## config.mk

```make
export PLATFORM = asap7
export DESIGN_NAME = req_rr_issuer
export DESIGN_NICKNAME = d
export VERILOG_FILES = /design/src/rtl/req_rr_issuer.sv
export SDC_FILE = /design/constraint.sdc
export NUM_CORES = 1
export LEC_CHECK = 0
export ABC_AREA = 0
export ABC_CLOCK_PERIOD_IN_PS = 320
export BUFFER_PORTS_ARGS = -buffer_cell BUFx2_ASAP7_75t_R
export CAP_MARGIN = 40
export CORE_UTILIZATION = 35
export CORNER = WC
export CTS_BUF_LIST = BUFx2_ASAP7_75t_R
export CTS_CLUSTER_DIAMETER = 30
export DETAILED_ROUTE_END_ITERATION = 7
export HOLD_SLACK_MARGIN = 3.0
export PLACE_DENSITY = 0.54
export SETUP_SLACK_MARGIN = 2.0
export SYNTH_ARGS = -nofsm -noshare
export SYNTH_HDL_FRONTEND = slang
export SYNTH_SLANG_ARGS = --single-unit
```

## constraint.sdc

```tcl
# times in ps, capacitances in fF
create_clock -name clk -period 320 [get_ports clk]
set_input_delay 16 -clock clk [delete_from_list [all_inputs] [get_ports clk]]
set_output_delay 16 -clock clk [all_outputs]
set_load 10 [all_outputs]
```

## src/rtl/req_rr_issuer.sv

```systemverilog
// rtl/req_rr_issuer.sv - round-robin request issuer with bounded grant wait
// Picks one requesting client, pulses req downstream, returns ack on grnt rise or err on timeout.
module req_rr_issuer #(
    parameter int NUM_CLIENTS = 4,
    parameter int TIMEOUT     = 6,
    parameter int IDW         = $clog2(NUM_CLIENTS)
) (
    input  logic                   clk,
    input  logic                   rst_n,
    input  logic [NUM_CLIENTS-1:0] client_req,
    output logic [NUM_CLIENTS-1:0] client_ack,
    output logic [NUM_CLIENTS-1:0] client_err,
    output logic                   req,
    input  logic                   grnt,
    output logic [IDW-1:0]         grant_id,
    output logic                   busy
);

    localparam int TW = $clog2(TIMEOUT + 1);
    localparam logic [IDW:0] NC = (IDW + 1)'(NUM_CLIENTS);

    typedef enum logic [1:0] {
        IDLE  = 2'd0,
        ISSUE = 2'd1,
        WAIT  = 2'd2
    } state_t;

    state_t                   state, state_d;
    logic [IDW-1:0]           rr_ptr, rr_ptr_d;
    logic [IDW-1:0]           grant_id_d, pick_idx, next_ptr;
    logic [IDW:0]             scan_idx;
    logic                     pick_valid;
    logic [TW-1:0]            tmo_cnt, tmo_cnt_d;
    logic                     grnt_q, grnt_rise;
    logic [NUM_CLIENTS-1:0]   eff_req, ack_d, err_d;
    logic                     req_d, busy_d;

    assign grnt_rise = grnt & ~grnt_q;

    // A client whose ack/err is on the wire right now must not be picked again this cycle.
    assign eff_req = client_req & ~(client_ack | client_err);

    assign next_ptr = (grant_id == IDW'(NUM_CLIENTS - 1)) ? '0 : grant_id + IDW'(1);

    always_comb begin
        pick_valid = 1'b0;
        pick_idx   = '0;
        scan_idx   = '0;
        for (int i = 0; i < NUM_CLIENTS; i++) begin
            if (!pick_valid) begin
                scan_idx = {1'b0, rr_ptr} + (IDW + 1)'(i);
                if (scan_idx >= NC) begin
                    scan_idx = scan_idx - NC;
                end
                if (eff_req[scan_idx[IDW-1:0]]) begin
                    pick_valid = 1'b1;
                    pick_idx   = scan_idx[IDW-1:0];
                end
            end
        end
    end

    always_comb begin
        state_d    = state;
        rr_ptr_d   = rr_ptr;
        grant_id_d = grant_id;
        tmo_cnt_d  = tmo_cnt;
        req_d      = 1'b0;
        busy_d     = busy;
        ack_d      = '0;
        err_d      = '0;
        case (state)
            IDLE: begin
                busy_d = 1'b0;
                if (pick_valid) begin
                    grant_id_d = pick_idx;
                    req_d      = 1'b1;
                    busy_d     = 1'b1;
                    state_d    = ISSUE;
                end
            end
            ISSUE: begin
                tmo_cnt_d = '0;
                busy_d    = 1'b1;
                state_d   = WAIT;
            end
            WAIT: begin
                // Ack has priority over a timeout expiring in the same cycle.
                if (grnt_rise) begin
                    ack_d[grant_id] = 1'b1;
                    busy_d          = 1'b0;
                    rr_ptr_d        = next_ptr;
                    state_d         = IDLE;
                end else if (tmo_cnt == TW'(TIMEOUT - 1)) begin
                    err_d[grant_id] = 1'b1;
                    busy_d          = 1'b0;
                    rr_ptr_d        = next_ptr;
                    state_d         = IDLE;
                end else begin
                    tmo_cnt_d = tmo_cnt + TW'(1);
                end
            end
            default: begin
                busy_d  = 1'b0;
                state_d = IDLE;
            end
        endcase
    end

    always_ff @(posedge clk or negedge rst_n) begin
        if (!rst_n) begin
            state      <= IDLE;
            rr_ptr     <= '0;
            grant_id   <= '0;
            tmo_cnt    <= '0;
            grnt_q     <= 1'b0;
            req        <= 1'b0;
            busy       <= 1'b0;
            client_ack <= '0;
            client_err <= '0;
        end else begin
            state      <= state_d;
            rr_ptr     <= rr_ptr_d;
            grant_id   <= grant_id_d;
            tmo_cnt    <= tmo_cnt_d;
            grnt_q     <= grnt;
            req        <= req_d;
            busy       <= busy_d;
            client_ack <= ack_d;
            client_err <= err_d;
        end
    end

endmodule

```

## asap7_excerpts/config.mk

```make
# Some lines of asap7/config.mk
# The design's config.mk overrides what is set with ?=.
export DONT_USE_CELLS          = *x1p*_ASAP7* *xp*_ASAP7*
export DONT_USE_CELLS          += SDF* ICG*
export MIN_ROUTING_LAYER       ?= M2
export MIN_CLK_ROUTING_LAYER   ?= M4
export MAX_ROUTING_LAYER       ?= M7
```

## asap7_excerpts/tech.lef

```lef
# Some lines of asap7/lef/asap7_tech_1x_201209.lef
LAYER M1
  TYPE ROUTING ;
  DIRECTION VERTICAL ;
  PITCH 0.036 ;
  WIDTH 0.018 ;
END M1
LAYER M2
  TYPE ROUTING ;
  DIRECTION HORIZONTAL ;
  WIDTH 0.018 ;
  PITCH 0.045 0.036 ;
END M2
LAYER M3
  TYPE ROUTING ;
  DIRECTION VERTICAL ;
  PITCH 0.036 ;
  WIDTH 0.018 ;
END M3
LAYER M4
  TYPE ROUTING ;
  DIRECTION HORIZONTAL ;
  PITCH 0.048 ;
  WIDTH 0.024 ;
END M4
LAYER M5
  TYPE ROUTING ;
  DIRECTION VERTICAL ;
  PITCH 0.048 ;
  WIDTH 0.024 ;
END M5
LAYER M6
  TYPE ROUTING ;
  DIRECTION HORIZONTAL ;
  PITCH 0.064 ;
  WIDTH 0.032 ;
END M6
LAYER M7
  TYPE ROUTING ;
  DIRECTION VERTICAL ;
  PITCH 0.064 ;
  WIDTH 0.032 ;
  TYPE ROUTING ;
  DIRECTION VERTICAL ;
END M7
# Some lines of asap7/lef/asap7sc7p5t_28_R_1x_220121a.lef
SITE asap7sc7p5t
  CLASS CORE ;
  SIZE 0.054 BY 0.270 ;
END asap7sc7p5t
```

## asap7_excerpts/setRC.tcl

```tcl
# Some lines of asap7/setRC.tcl
# kohm/um and fF/um, for estimates until the routed wires are extracted.
set_layer_rc -layer M2 -resistance 4.62311E-02 -capacitance 1.84542E-01
set_layer_rc -layer M3 -resistance 3.63251E-02 -capacitance 1.53955E-01
set_layer_rc -layer M4 -resistance 2.03083E-02 -capacitance 1.89434E-01
set_layer_rc -layer M5 -resistance 1.93005E-02 -capacitance 1.71593E-01
set_layer_rc -layer M6 -resistance 1.18619E-02 -capacitance 1.76146E-01
set_layer_rc -layer M7 -resistance 1.25311E-02 -capacitance 1.47030E-01
set_wire_rc -signal -resistance 3.23151E-02 -capacitance 1.73323E-01
set_wire_rc -clock -resistance 5.13971E-02 -capacitance 1.44549E-01
```

## asap7_excerpts/cells.lib

```liberty
/* Parts of the Liberty data used for synthesis and timing (excerpt, values as in the source). It
   holds, for a selection of cell families, the type with the most total area after synthesis (run
   1). Some cells of the worst setup path after synthesis (run 1) are included. Delay tables are
   given for some arcs of that path, cut to the rows and columns near its slews and loads. Of an
   arc's conditions, only those that set its delay on the path are kept. All files have the units
   and conditions of the first. Everything else is left out. */
/* asap7/lib/NLDM/asap7sc7p5t_AO_RVT_SS_nldm_211120.lib.gz */
library (asap7sc7p5t_AO_RVT_SS_nldm_211120) {
  delay_model : table_lookup;
  capacitive_load_unit (1,ff);
  leakage_power_unit : "1pW";
  time_unit : "1ps";
  voltage_unit : "1V";
  nom_temperature : 100;
  nom_voltage : 0.63;
  operating_conditions (PVT_0P63V_100C) {
    process : 1;
    temperature : 100;
    voltage : 0.63;
  }
  lu_table_template (delay_template_7x7_x1) {
    variable_1 : input_net_transition;
    variable_2 : total_output_net_capacitance;
  }
  cell (AO21x1_ASAP7_75t_R) {
    area : 0.08748;
    leakage_power () {
      value : 1595.57;
    }
    pin (Y) {
      direction : output;
      function : "(A1 * A2) + (B)";
    }
    pin (A1) {
      direction : input;
      capacitance : 0.514506;
    }
    pin (A2) {
      direction : input;
      capacitance : 0.528252;
    }
    pin (B) {
      direction : input;
      capacitance : 0.529141;
    }
  }
  cell (AO21x2_ASAP7_75t_R) {
    area : 0.10206;
    pin (Y) {
      direction : output;
      function : "(A1 * A2) + (B)";
      timing () {
        related_pin : "B";
        timing_sense : positive_unate;
        timing_type : combinational;
        when : "(!A1 * A2)";
        cell_fall (delay_template_7x7_x1) {
          index_1 ("10, 20");
          index_2 ("1.44, 2.88");
          values ( \
            "39.7375, 45.0613", \
            "42.0918, 47.4237" \
          );
        }
      }
    }
    pin (A1) {
      direction : input;
      capacitance : 0.514953;
    }
    pin (A2) {
      direction : input;
      capacitance : 0.529686;
    }
    pin (B) {
      direction : input;
      capacitance : 0.530288;
    }
  }
  cell (AO33x2_ASAP7_75t_R) {
    area : 0.1458;
    pin (Y) {
      direction : output;
      function : "(A1 * A2 * A3) + (B1 * B2 * B3)";
      timing () {
        related_pin : "A3";
        timing_sense : positive_unate;
        timing_type : combinational;
        when : "(A1 * A2 * B1 * B2 * !B3)";
        cell_fall (delay_template_7x7_x1) {
          index_1 ("40, 80");
          index_2 ("1.44, 2.88");
          values ( \
            "72.1296, 78.7347", \
            "82.2336, 88.8495" \
          );
        }
      }
    }
    pin (A1) {
      direction : input;
      capacitance : 0.457158;
    }
    pin (A2) {
      direction : input;
      capacitance : 0.395074;
    }
    pin (A3) {
      direction : input;
      capacitance : 0.428775;
    }
    pin (B1) {
      direction : input;
      capacitance : 0.49015;
    }
    pin (B2) {
      direction : input;
      capacitance : 0.432394;
    }
    pin (B3) {
      direction : input;
      capacitance : 0.453133;
    }
  }
}
/* asap7/lib/NLDM/asap7sc7p5t_INVBUF_RVT_SS_nldm_220122.lib.gz */
library (asap7sc7p5t_INVBUF_RVT_SS_nldm_211120) {
  lu_table_template (delay_template_7x7_x1) {
    variable_1 : input_net_transition;
    variable_2 : total_output_net_capacitance;
  }
  cell (INVx1_ASAP7_75t_R) {
    area : 0.04374;
    leakage_power () {
      value : 707.158;
    }
    pin (Y) {
      direction : output;
      function : "!A";
    }
    pin (A) {
      direction : input;
      capacitance : 0.578766;
    }
  }
  cell (INVx4_ASAP7_75t_R) {
    area : 0.08748;
    pin (Y) {
      direction : output;
      function : "!A";
      timing () {
        related_pin : "A";
        timing_sense : negative_unate;
        timing_type : combinational;
        cell_fall (delay_template_7x7_x1) {
          index_1 ("40, 80");
          index_2 ("2.88, 5.76, 11.52");
          values ( \
            "17.1784, 22.9865, 31.6428", \
            "23.169, 31.2518, 43.417" \
          );
        }
      }
    }
    pin (A) {
      direction : input;
      capacitance : 2.17094;
    }
  }
}
/* asap7/lib/NLDM/asap7sc7p5t_OA_RVT_SS_nldm_211120.lib.gz */
library (asap7sc7p5t_OA_RVT_SS_nldm_211120) {
  lu_table_template (delay_template_7x7_x1) {
    variable_1 : input_net_transition;
    variable_2 : total_output_net_capacitance;
  }
  cell (OA211x2_ASAP7_75t_R) {
    area : 0.11664;
    pin (Y) {
      direction : output;
      function : "(A1 * B * C) + (A2 * B * C)";
      timing () {
        related_pin : "C";
        timing_sense : positive_unate;
        timing_type : combinational;
        when : "(A1 * A2 * B)";
        cell_fall (delay_template_7x7_x1) {
          index_1 ("20, 40");
          index_2 ("1.44, 2.88");
          values ( \
            "60.2558, 66.5479", \
            "67.6786, 73.9354" \
          );
        }
      }
    }
    pin (A1) {
      direction : input;
      capacitance : 0.452518;
    }
    pin (A2) {
      direction : input;
      capacitance : 0.481403;
    }
    pin (B) {
      direction : input;
      capacitance : 0.364942;
    }
    pin (C) {
      direction : input;
      capacitance : 0.375156;
    }
  }
  cell (OAI21x1_ASAP7_75t_R) {
    area : 0.11664;
    pin (Y) {
      direction : output;
      function : "(!A1 * !A2) + (!B)";
      timing () {
        related_pin : "A1";
        timing_sense : negative_unate;
        timing_type : combinational;
        cell_rise (delay_template_7x7_x1) {
          index_1 ("10, 20, 40");
          index_2 ("2.88, 5.76, 11.52");
          values ( \
            "30.4519, 48.7132, 85.1922", \
            "33.5061, 51.8059, 88.3018", \
            "39.6214, 58.0573, 94.6198" \
          );
        }
      }
    }
    pin (A1) {
      direction : input;
      capacitance : 1.02824;
    }
    pin (A2) {
      direction : input;
      capacitance : 0.874367;
    }
    pin (B) {
      direction : input;
      capacitance : 1.16756;
    }
  }
}
/* asap7/lib/NLDM/asap7sc7p5t_SEQ_RVT_SS_nldm_220123.lib */
library (asap7sc7p5t_SEQ_RVT_SS_nldm_220123) {
  lu_table_template (delay_template_7x7) {
    variable_1 : input_net_transition;
    variable_2 : total_output_net_capacitance;
  }
  cell (DFFASRHQNx1_ASAP7_75t_R) {
    area : 0.37908;
    leakage_power () {
      value : 4004.39;
    }
    pin (QN) {
      direction : output;
      function : "IQN";
      timing () {
        related_pin : "CLK";
        timing_sense : non_unate;
        timing_type : rising_edge;
        cell_fall (delay_template_7x7) {
          index_1 ("5, 10");
          index_2 ("1.44, 2.88, 5.76, 11.52");
          values ( \
            "89.6984, 103.894, 124.444, 157.11", \
            "91.5516, 105.75, 126.286, 158.988" \
          );
        }
      }
    }
    pin (CLK) {
      direction : input;
      capacitance : 0.433982;
    }
    pin (D) {
      direction : input;
      capacitance : 0.527811;
    }
    pin (RESETN) {
      direction : input;
      capacitance : 0.704025;
    }
    pin (SETN) {
      direction : input;
      capacitance : 1.02641;
    }
    ff (IQN,IQNN) {
      clear : "!SETN";
      clocked_on : "CLK";
      next_state : "!D";
      preset : "!RESETN";
    }
  }
}
/* asap7/lib/NLDM/asap7sc7p5t_SIMPLE_RVT_SS_nldm_211120.lib.gz */
library (asap7sc7p5t_SIMPLE_RVT_SS_nldm_211120) {
  cell (AND3x1_ASAP7_75t_R) {
    area : 0.08748;
    leakage_power () {
      value : 1507.8;
    }
    pin (Y) {
      direction : output;
      function : "(A * B * C)";
    }
    pin (A) {
      direction : input;
      capacitance : 0.548668;
    }
    pin (B) {
      direction : input;
      capacitance : 0.511133;
    }
    pin (C) {
      direction : input;
      capacitance : 0.510343;
    }
  }
}
```

# [The excerpt's cells in the synthesized netlist (run 1)]
[synth_cell_usage] cell_type="DFFASRHQNx1" n=20 total_area_um2=7.582
[synth_cell_usage] cell_type="AND3x1" n=14 total_area_um2=1.225
[synth_cell_usage] cell_type="INVx1" n=21 total_area_um2=0.919
[synth_cell_usage] cell_type="AO21x1" n=7 total_area_um2=0.612
[synth_cell_usage] cell_type="AO33x2" n=2 total_area_um2=0.292
[synth_cell_usage] cell_type="OA211x2" n=2 total_area_um2=0.233
[synth_cell_usage] cell_type="OAI21x1" n=2 total_area_um2=0.233
[synth_cell_usage] cell_type="AO21x2" n=1 total_area_um2=0.102
[synth_cell_usage] cell_type="INVx4" n=1 total_area_um2=0.087
[synth_cell_usage] cell_type="types not in the excerpt (18)" n=33 total_area_um2=4.112
[synth_cell_usage] cell_type="total" n=103 total_area_um2=15.396

# [Slew, load and delay along the worst setup path after synthesis (run 1)]
# OpenSTA, ideal clock, no wires.
[synth_path_start] path_kind="flip-flop to flip-flop" launch_clock_arrival_ps=0.0
[synth_path_arcs] cell_type="DFFASRHQNx1" pins="CLK->QN" edge_in_out="rise->fall" input_transition_ps=0.0 load_fF=3.09 arc_delay_ps=103.6
[synth_path_arcs] cell_type="AO33x2" pins="A3->Y" edge_in_out="fall->fall" input_transition_ps=62.1 load_fF=1.02 arc_delay_ps=75.8
[synth_path_arcs] cell_type="OAI21x1" pins="A1->Y" edge_in_out="fall->rise" input_transition_ps=22.7 load_fF=4.83 arc_delay_ps=46.8
[synth_path_arcs] cell_type="INVx4" pins="A->Y" edge_in_out="rise->fall" input_transition_ps=79.4 load_fF=2.01 arc_delay_ps=20.7
[synth_path_arcs] cell_type="OA211x2" pins="C->Y" edge_in_out="fall->fall" input_transition_ps=22.3 load_fF=0.53 arc_delay_ps=57.1
[synth_path_arcs] cell_type="AO21x2" pins="B->Y" edge_in_out="fall->fall" input_transition_ps=19.8 load_fF=0.52 arc_delay_ps=38.7
[synth_capture] t_arrival_ps=342.6 required_time_ps=307.1 path_slack_ps=-35.5

==> flow_metrics.py, run 1 <==
metrics = {
    "logic_synthesis": {
        "async_flop_share_pct": 100,
        "synth_cell_types": 27,
        "syn_avg_cell_area_um2": 0.149,
        "synth-seq-area-share_pct": 49.2,
        "yosys_most_used_dff": "DFFASRHQNx1",
        "synth_cells": 103,
        "ys_ff_latch": 20,
        "synthTopCellsByCount": "INVx1, DFFASRHQNx1, AND3x1",
        "syn_area_um2": 15.4,
        "yosysMostFrequentCell": "INVx1",
        "yosysTopAreaCell": "DFFASRHQNx1",
        "yosys_warnings": 1,
        "synth.top_cell.area_share_pct": 49.2,
        "synthTopCellsByArea": "DFFASRHQNx1, AND3x1, INVx1",
    },
    "die": {
        "num_rows": 24,
        "die_area_um2": 74.5,
        "boundaryPins": 19,
        "die-height_um": 8.63,
        "start_util_pct": 36.1,
        "die_w_um": 8.63,
        "core_um2": 42.7,
    },
    "clock_network": {
        "clock_sinks": 20,
        "insertion_delay_ps": 67,
        "clockBufferDepth": 2,
        "cts_root_buffer": "BUFx2",
        "path_clk_slew_ps": 50,
        "numCtsBuffers": 3,
        "htree_levels": 1,
        "cts_tree": "done",
    },
    "pwr": {
        "vdd_drop_max_v": 0.00227,
        "power_density_nw_per_um2": 11900,
        "power_leakage_nw": 213,
    },
    "setup_path": {
        "r2r-start": "client_err[2]",
        "setup.worst_path.class": "register to register",
        "r2r_cells": 5,
        "r2r_slack_ps": 4,
        "crit_path_end_kind": "register",
        "cp.arrival_ps": 388,
        "crit_fanout": 4,
        "r2r-end": "grant_id[1]",
        "cp_data_required_time_ps": 391,
        "setup.worst_path.start_class": "register",
    },
    "drt": {
        "first_pass_iters": 2,
        "wl_um": 289,
        "ant_nets": 0,
        "via_count": 1181,
        "wire_per_inst_um": 1.32,
        "drt_iter0_drc": 31,
        "drc": 0,
        "viasPerCell": 5.39,
    },
    "timing": {
        "post-route-period-util_pct": 98.8,
        "clock_skew_ps": 6.33,
        "finalSetupViolations": 0,
        "finalHoldViolCount": 0,
        "max_freq_mhz": 3160,
        "grt_setup_unrepaired": "yes",
        "post-route-min-period_ps": 316,
        "tightestPinTransition_ps": 136,
        "slew_violations": 0,
        "whs_ps": 1.17,
        "max_slew_margin_pct": 57.6,
        "tns_ps": 0,
    },
    "place": {
        "dp.final_hpwl_um": 228,
        "placed_area_um2": 20.6,
        "portBuffers": 18,
        "gp_congestion": 0.494,
    },
    "final_layout": {
        "final_area_um2": 21.5,
        "nets": 180,
        "diodes": 0,
        "drive_above_1_share_pct": 44.4,
        "areaGrowthSynthToFinish_pct": 39.9,
    },
    "status": {
        "status": "complete, no violations",
    },
    "grt": {
        "overflow": 0,
        "grt_max_degree": 21,
        "grt.total_usage_pct": 4.99,
        "grt_pass1_wl_um": 481,
        "first_global_vias": 1092,
    },
    "job": {
        "drv_cap": 0,
    },
    "worst_hold_path": {
        "hp-class": "input pin to asynchronous set/reset pin",
    },
}
==> sequential cells by signal, summed over array words and instances, names as in the netlist <==
register,cells
busy,1
req,1
tmo_cnt,3
state,2
rr_ptr,2
grant_id,2
client_ack,4
grnt_q,1
client_err,4
==> cell families (layout without fill, tap and decap cells) <==
family | after synthesis | in the layout | synth area share (%)
flip-flops | 20 | 20 | 49.2
AO/OA/AOI/OAI | 26 | 26 | 22.6
XOR/XNOR | 1 | 1 | 1.04
buffers and inverters | 26 | 75 | 8.43
AND/OR/NAND/NOR | 29 | 29 | 18.4
other | 1 | 20 | 0.284
==> report_power, final <==
group	switching (mW)	internal, mW	total, mW
Combinational	0.0879	0.0655	0.154
Clock	0.0164	0.00761	0.0240
Sequential	0.0116	0.0673	0.0789
==> cell type report <==
class	count	area, um^2
Fill cell	246	21.2
Sequential cell	20	7.58
Multi-Input combinational cell	56	6.66
Timing Repair Buffer	50	3.78
Tap cell	48	1.40
Inverter	22	1.02
Tie cell	20	0.875
Clock buffer	3	0.219
==> worst max-delay path by stage <==
| stage | startpoint | to | depth (start not counted) |
|---|---|---|---|
| floorplan | client_ack[0] | grant_id[1] | 5 |
| global placement | tmo_cnt[2] | client_err[2] | 5 |
| detailed placement | client_err[2] | grant_id[1] | 5 |
| CTS | client_err[3] | grant_id[1] | 5 |
| global route | client_err[2] | grant_id[1] | 5 |
| finish | client_err[2] | grant_id[1] | 5 |
==> worst max-delay path: stages (launching register included) <==
cell	delay, ps
DFFASRHQNx1	103
BUFx3	37
AND3x2	32
OA211x2	56
OA211x2	51
AO21x2	40
==> cells in the final DEF, fill, tap and decap left out, drive strengths merged, types with 5 or more instances in the layout <==
| cell | netlist | final |
|---|---|---|
| INV | 22 | 22 |
| AND2 | 5 | 5 |
| AO21 | 8 | 8 |
| BUF | 4 | 53 |
| DFFASRHQN | 20 | 20 |
| TIEHI | 1 | 20 |
| AND3 | 14 | 14 |
==> metal layers <==
layer / global-route usage [%] / up-vias / wire length [um]
M5: 2.34 / 0 / 14
M1: - / 467 / -
M3: 9.69 / 50 / 144
M2: 11.1 / 645 / 108
M6: 0 / 0 / 0
M4: 1.31 / 19 / 22
M7: 0 / - / 0
==> stage by stage <==
step	power (mW)	instances	util (%)	setup slack, ps
after CTS	0.258	219	50.2	2.36
after floorplan	0.194	122	-	-28.0
after global routing	0.267	219	50.4	-3.40
after global placement	0.229	209	48.3	0.506
final	0.256	219	50.4	3.81
after detailed placement	0.229	209	48.3	-3.89
==> repair_timing <==
item | CTS | global route
setup endpoints to repair | 9 | 5
pin swaps | 1 | 4
gates resized for setup | 5 | 2
hold buffers | 5 | 0
hold endpoints to repair | 21 | 0
setup buffers | 2 | 0
No activity file was read; power rests on OpenSTA's default activity.
==> inputs of run 2 (changes only) <==
--- a/config.mk
+++ b/config.mk
@@ -6,16 +6,16 @@
 export NUM_CORES = 1
 export LEC_CHECK = 0
 export ABC_AREA = 0
-export ABC_CLOCK_PERIOD_IN_PS = 320
 export BUFFER_PORTS_ARGS = -buffer_cell BUFx2_ASAP7_75t_R
 export CAP_MARGIN = 40
-export CORE_UTILIZATION = 35
+export CORE_UTILIZATION = 50
 export CORNER = WC
 export CTS_BUF_LIST = BUFx2_ASAP7_75t_R
 export CTS_CLUSTER_DIAMETER = 30
 export DETAILED_ROUTE_END_ITERATION = 7
+export GPL_TIMING_DRIVEN = 0
 export HOLD_SLACK_MARGIN = 3.0
-export PLACE_DENSITY = 0.54
+export PLACE_DENSITY = 0.73
 export SETUP_SLACK_MARGIN = 2.0
 export SYNTH_ARGS = -nofsm -noshare
 export SYNTH_HDL_FRONTEND = slang
==> flow_metrics.py, run 2 (synthesis results as in run 1) <==
metrics = {
    "status": {
        "status": "finished, violations left",
        "violations": "negative setup slack",
    },
    "place": {
        "gp_congestion": 0.489,
        "dp.final_hpwl_um": 207,
        "place_inst": 180,
        "portBuffers": 18,
    },
    "timing": {
        "post-route-min-period_ps": 328,
        "worst_slack_ps": -7.78,
        "max_slew_margin_pct": 58.7,
        "post-route-period-util_pct": 102,
        "finalSetupViolations": 2,
        "tns_ps": -8.16,
        "finalHoldViolCount": 0,
        "clock_skew_ps": 7.98,
        "tightestPinTransition_ps": 132,
        "max_freq_mhz": 3050,
        "slew_violations": 0,
        "grt_setup_unrepaired": "yes",
    },
    "grt": {
        "first_global_vias": 1126,
        "grt_pass1_wl_um": 471,
        "overflow": 0,
        "grt_max_degree": 21,
        "grt.total_usage_pct": 6.41,
    },
    "final_layout": {
        "diodes": 0,
        "reg_top3": "client_ack x4, client_err x4, tmo_cnt x3",
        "postLayoutCoreUtil_pct": 71.1,
        "areaGrowthSynthToFinish_pct": 37.4,
        "final_cell_mix": "BUFx2, DFFASRHQNx1, TIEHIx1, INVx1, AND3x1",
        "nets": 174,
        "stdcell_count": 206,
        "mostFrequentLayoutCell": "BUFx2",
        "drive_above_1_share_pct": 44.0,
    },
    "clock_network": {
        "insertion_delay_ps": 70,
        "cts_root_buffer": "BUFx2",
        "cts_tree": "done",
        "clockBufferDepth": 2,
        "numCtsBuffers": 3,
        "htree_levels": 1,
        "clock_sinks": 20,
        "path_clk_slew_ps": 56,
    },
    "pwr": {
        "vdd_drop_max_v": 0.00719,
        "p_int_mw": 0.146,
        "power_leakage_nw": 208,
        "pwr-share-comb_pct": 60.2,
        "seqPwrFrac_pct": 29.8,
        "power_density_nw_per_um2": 12700,
        "p_clk_share_pct": 9.9,
        "p_switching_mw": 0.122,
        "p_total_mw": 0.268,
        "switching_share_pct": 45.4,
    },
    "setup_path": {
        "crit_fanout": 3,
        "setup.worst_path.start_class": "register",
        "cp_data_required_time_ps": 390,
        "max_stage_delay_ps": 110,
        "setup.worst_path.class": "register to register",
        "cp.arrival_ps": 397,
        "cp_cell_sequence": "AO33x2 > OAI21x1 > INVx4 > OA211x2 > AO21x2",
        "r2r_cells": 5,
        "crit_path_end_kind": "register",
        "cpMaxStageDelayCell": "DFFASRHQNx1",
    },
    "worst_hold_path": {
        "hp-class": "input pin to register",
        "min_path_cells": 4,
    },
    "die": {
        "boundaryPins": 19,
        "start_util_pct": 51.8,
        "num_rows": 20,
        "die_w_um": 7.55,
        "core_um2": 29.7,
        "die-height_um": 7.55,
        "die_area_um2": 57.0,
    },
    "drt": {
        "drt_iter0_drc": 18,
        "via_count": 1183,
        "drc": 0,
        "ant_nets": 0,
        "wl_um": 291,
        "viasPerCell": 5.74,
        "first_pass_iters": 2,
        "wire_per_inst_um": 1.41,
    },
    "job": {
        "drv_cap": 0,
    },
}
==> run 2: cell count changes in the layout (fill, tap and decap cells not counted), moves of 2 or more <==
cell	delta
BUFx2	-10
BUFx3	+2
BUFx6f	+2
INVx1	-2
INVx2	+2
==> run 2: power by group through the flow <==
stage | Sequential (mW) | Combinational (mW) | Clock [mW]
final | 0.0801 | 0.162 | 0.0266
after detailed placement | 0.0824 | 0.133 | 0
after global routing | 0.0812 | 0.167 | 0.0289
after CTS | 0.0791 | 0.153 | 0.0272
after global placement | 0.0816 | 0.132 | 0
after floorplan | 0.0801 | 0.114 | 0
==> run 2: layer usage <==
metal / routed length (um) / up-vias / global-route usage [%]
M7: 0 / - / 0
M6: 0 / 0 / 0
M5: 7 / 0 / 1.91
M4: 25 / 11 / 2.30
M3: 151 / 64 / 14.1
M2: 107 / 652 / 12.8
M1: - / 456 / -
==> run 2: path summary, 6_finish.rpt <==
check	from	end	slack [ps]
setup / recovery	client_ack[3]	grant_id[1]	-8
hold / removal	client_req[1]	grant_id[0]	13
setup reg to reg	client_ack[3]	grant_id[1]	-8
hold reg to reg	busy	busy	84
max in group asynchronous	rst_n	tmo_cnt[0]	257
min in group asynchronous	rst_n	grant_id[0]	20
==> run 2: final cells by class <==
cell class                 instances  area (um^2)
tie                               20        0.875
fill                             156         8.59
multi-input combinational         56         6.68
clock inverter                     1       0.0729
tap                               40         1.17
sequential                        20         7.58
clock buffer                       3        0.219
inverter                          22         1.05
buffer                             4        0.379
timing repair buffer              40         3.13
==> run 2: critical path, delay by kind of cell (launching register included) <==
kind                   cells  cell delay [ps]
AOI/OAI and AO/OA          4              200
DFF                        1              110
buffers and inverters      1               18
==> run 2: what timing repair did <==
item / CTS / global route
pin swaps: 5 / 7
setup buffers: 15 / 1
setup endpoints to repair: 17 / 15
hold endpoints to repair: 21 / 0
hold buffers: 6 / 0
gates resized for setup: 7 / 9
==> run 2: stage by stage <==
| step | setup WS [ps] | hold WS [ps] | area (um^2) |
|---|---|---|---|
| 3_3_place_gp | -52.1 | 24.6 | 18.8 |
| 4_1_cts | -5.74 | 11.9 | 20.8 |
| 5_1_grt | -10.6 | 10.7 | 21.2 |
| 3_5_place_dp | -52.1 | 25.1 | 18.8 |
| 2_1_floorplan | -28.0 | -12.2 | 16.3 |
| 6_report | -7.78 | 13.2 | 21.2 |
==> inputs of run 3 (changes only) <==
--- a/config.mk
+++ b/config.mk
@@ -8,14 +8,14 @@
 export ABC_AREA = 0
 export BUFFER_PORTS_ARGS = -buffer_cell BUFx2_ASAP7_75t_R
 export CAP_MARGIN = 40
-export CORE_UTILIZATION = 50
+export CORE_UTILIZATION = 52
 export CORNER = WC
 export CTS_BUF_LIST = BUFx2_ASAP7_75t_R
 export CTS_CLUSTER_DIAMETER = 30
 export DETAILED_ROUTE_END_ITERATION = 7
 export GPL_TIMING_DRIVEN = 0
 export HOLD_SLACK_MARGIN = 3.0
-export PLACE_DENSITY = 0.73
+export PLACE_DENSITY = 0.75
 export SETUP_SLACK_MARGIN = 2.0
 export SYNTH_ARGS = -nofsm -noshare
 export SYNTH_HDL_FRONTEND = slang
==> flow_metrics.py, run 3 (synthesis results as in run 1) <==
metrics = {
    "drt": {
        "drc": 0,
        "ant_nets": 0,
        "via_count": 1180,
        "first_pass_iters": 3,
        "drt_iter0_drc": 25,
        "wire_per_inst_um": 1.39,
        "viasPerCell": 5.78,
        "wl_um": 283,
    },
    "timing": {
        "finalSetupViolations": 3,
        "whs_ps": 1.60,
        "max_freq_mhz": 3060,
        "grt_setup_unrepaired": "yes",
        "slew_violations": 0,
        "finalHoldViolCount": 0,
        "clock_skew_ps": 6.54,
        "post-route-min-period_ps": 327,
        "post-route-period-util_pct": 102,
        "worst_slack_ps": -7.06,
        "tightestPinTransition_ps": 136,
        "max_slew_margin_pct": 57.5,
    },
    "grt": {
        "grt_max_degree": 21,
        "grt.total_usage_pct": 6.17,
        "grt_pass1_wl_um": 455,
        "first_global_vias": 1113,
        "overflow": 0,
    },
    "setup_path": {
        "r2r_cells": 5,
        "setup.worst_path.start_class": "register",
        "setup.worst_path.class": "register to register",
        "r2r-start": "client_err[3]",
        "endpoint": "grant_id[1]",
        "cp.arrival_ps": 396,
        "r2r-end": "grant_id[1]",
        "crit_fanout": 3,
        "r2r_slack_ps": -7,
        "crit_path_end_kind": "register",
        "worstSetupStartpoint": "client_err[3]",
        "cp_data_required_time_ps": 389,
    },
    "clock_network": {
        "path_clk_slew_ps": 48,
        "cts_tree": "done",
        "insertion_delay_ps": 66,
        "clock_sinks": 20,
        "clockBufferDepth": 2,
        "cts_root_buffer": "BUFx2",
        "htree_levels": 1,
        "numCtsBuffers": 3,
    },
    "place": {
        "dp.final_hpwl_um": 194,
        "place_inst": 178,
        "gp_congestion": 0.499,
        "portBuffers": 18,
    },
    "final_layout": {
        "areaGrowthSynthToFinish_pct": 35.0,
        "drive_above_1_share_pct": 41.6,
        "reg_top3": "client_ack x4, client_err x4, tmo_cnt x3",
        "final_cell_mix": "BUFx2, INVx1, DFFASRHQNx1, TIEHIx1, AND3x1",
        "diodes": 0,
        "postLayoutCoreUtil_pct": 75.1,
        "stdcell_count": 204,
        "mostFrequentLayoutCell": "BUFx2",
        "nets": 175,
    },
    "status": {
        "violations": "negative setup slack",
        "status": "finished, violations left",
    },
    "die": {
        "die_area_um2": 55.4,
        "start_util_pct": 55.6,
        "core_um2": 27.7,
        "die_w_um": 7.44,
        "num_rows": 19,
        "boundaryPins": 19,
        "die-height_um": 7.44,
    },
    "pwr": {
        "power_density_nw_per_um2": 12300,
        "p_total_mw": 0.255,
        "vdd_drop_max_v": 0.00871,
        "power_leakage_nw": 203,
    },
    "worst_hold_path": {
        "hp-class": "input pin to asynchronous set/reset pin",
    },
    "job": {
        "drv_cap": 0,
    },
}
-- run 3: changes by cell type in the layout (fill, tap and decap cells not counted), sizes merged --
cell  previous run  this run
BUF             47        48
INV             23        22
-- run 3: what timing repair did --
| action | CTS | global route |
|---|---|---|
| setup endpoints to repair | 16 | 10 |
| pin swaps | 1 | 2 |
| hold buffers | 5 | 0 |
| endpoints found under the hold margin | 21 | 0 |
| resized for setup | 2 | 3 |
| setup buffers | 13 | 5 |
-- run 3: worst min-delay path by stage --
stage	from	endpoint	slack, ps
finish	rst_n	grant_id[0]	2
global route	rst_n	grant_id[0]	5
CTS	rst_n	grant_id[0]	4
detailed placement	grnt	grnt_q	25
global placement	grnt	grnt_q	25
floorplan	rst_n	busy	-12
-- run 3: cell type report --
| type | instances | area (um^2) |
|---|---|---|
| flip-flops and latches | 20 | 7.58 |
| fillers | 151 | 6.91 |
| multi-input cells | 56 | 6.53 |
| repair buffers | 41 | 3.08 |
| well taps | 38 | 1.11 |
| inverters | 22 | 1.02 |
| tie cells | 20 | 0.875 |
| plain buffers | 4 | 0.379 |
| clock buffers | 3 | 0.219 |
-- run 3: layer usage --
layer | vias to the layer above | wire (um) | GRT usage (%)
M7 | - | 0 | 0
M6 | 0 | 0 | 0
M5 | 0 | 13 | 2.66
M4 | 17 | 21 | 1.74
M3 | 66 | 142 | 12.1
M2 | 640 | 105 | 13.7
M1 | 457 | - | -
-- run 3: power breakdown --
part | switching [mW] | total (mW) | internal (mW)
clock | 0.0158 | 0.0234 | 0.00760
sequential | 0.00957 | 0.0770 | 0.0673
combinational | 0.0898 | 0.155 | 0.0648
total | 0.115 | 0.255 | 0.140
-- run 3: through the flow --
stage / setup WS (ps) / TNS (ps) / instance area, um^2
after global placement: -51.5 / -126 / 18.7
after CTS: -5.52 / -7.58 / 20.3
after floorplan: -28.0 / -36.0 / 16.3
final: -7.06 / -10.8 / 20.8
after detailed placement: -50.7 / -141 / 18.7
after global routing: -14.6 / -39.0 / 20.8
-- run 3: worst max-delay path, stage by stage, from the launching register on --
cell and delay (ps):
DFFASRHQNx1 108, AO33x2 71, OAI21x1 36, INVx4 18
OA211x2 57, AO21x2 40
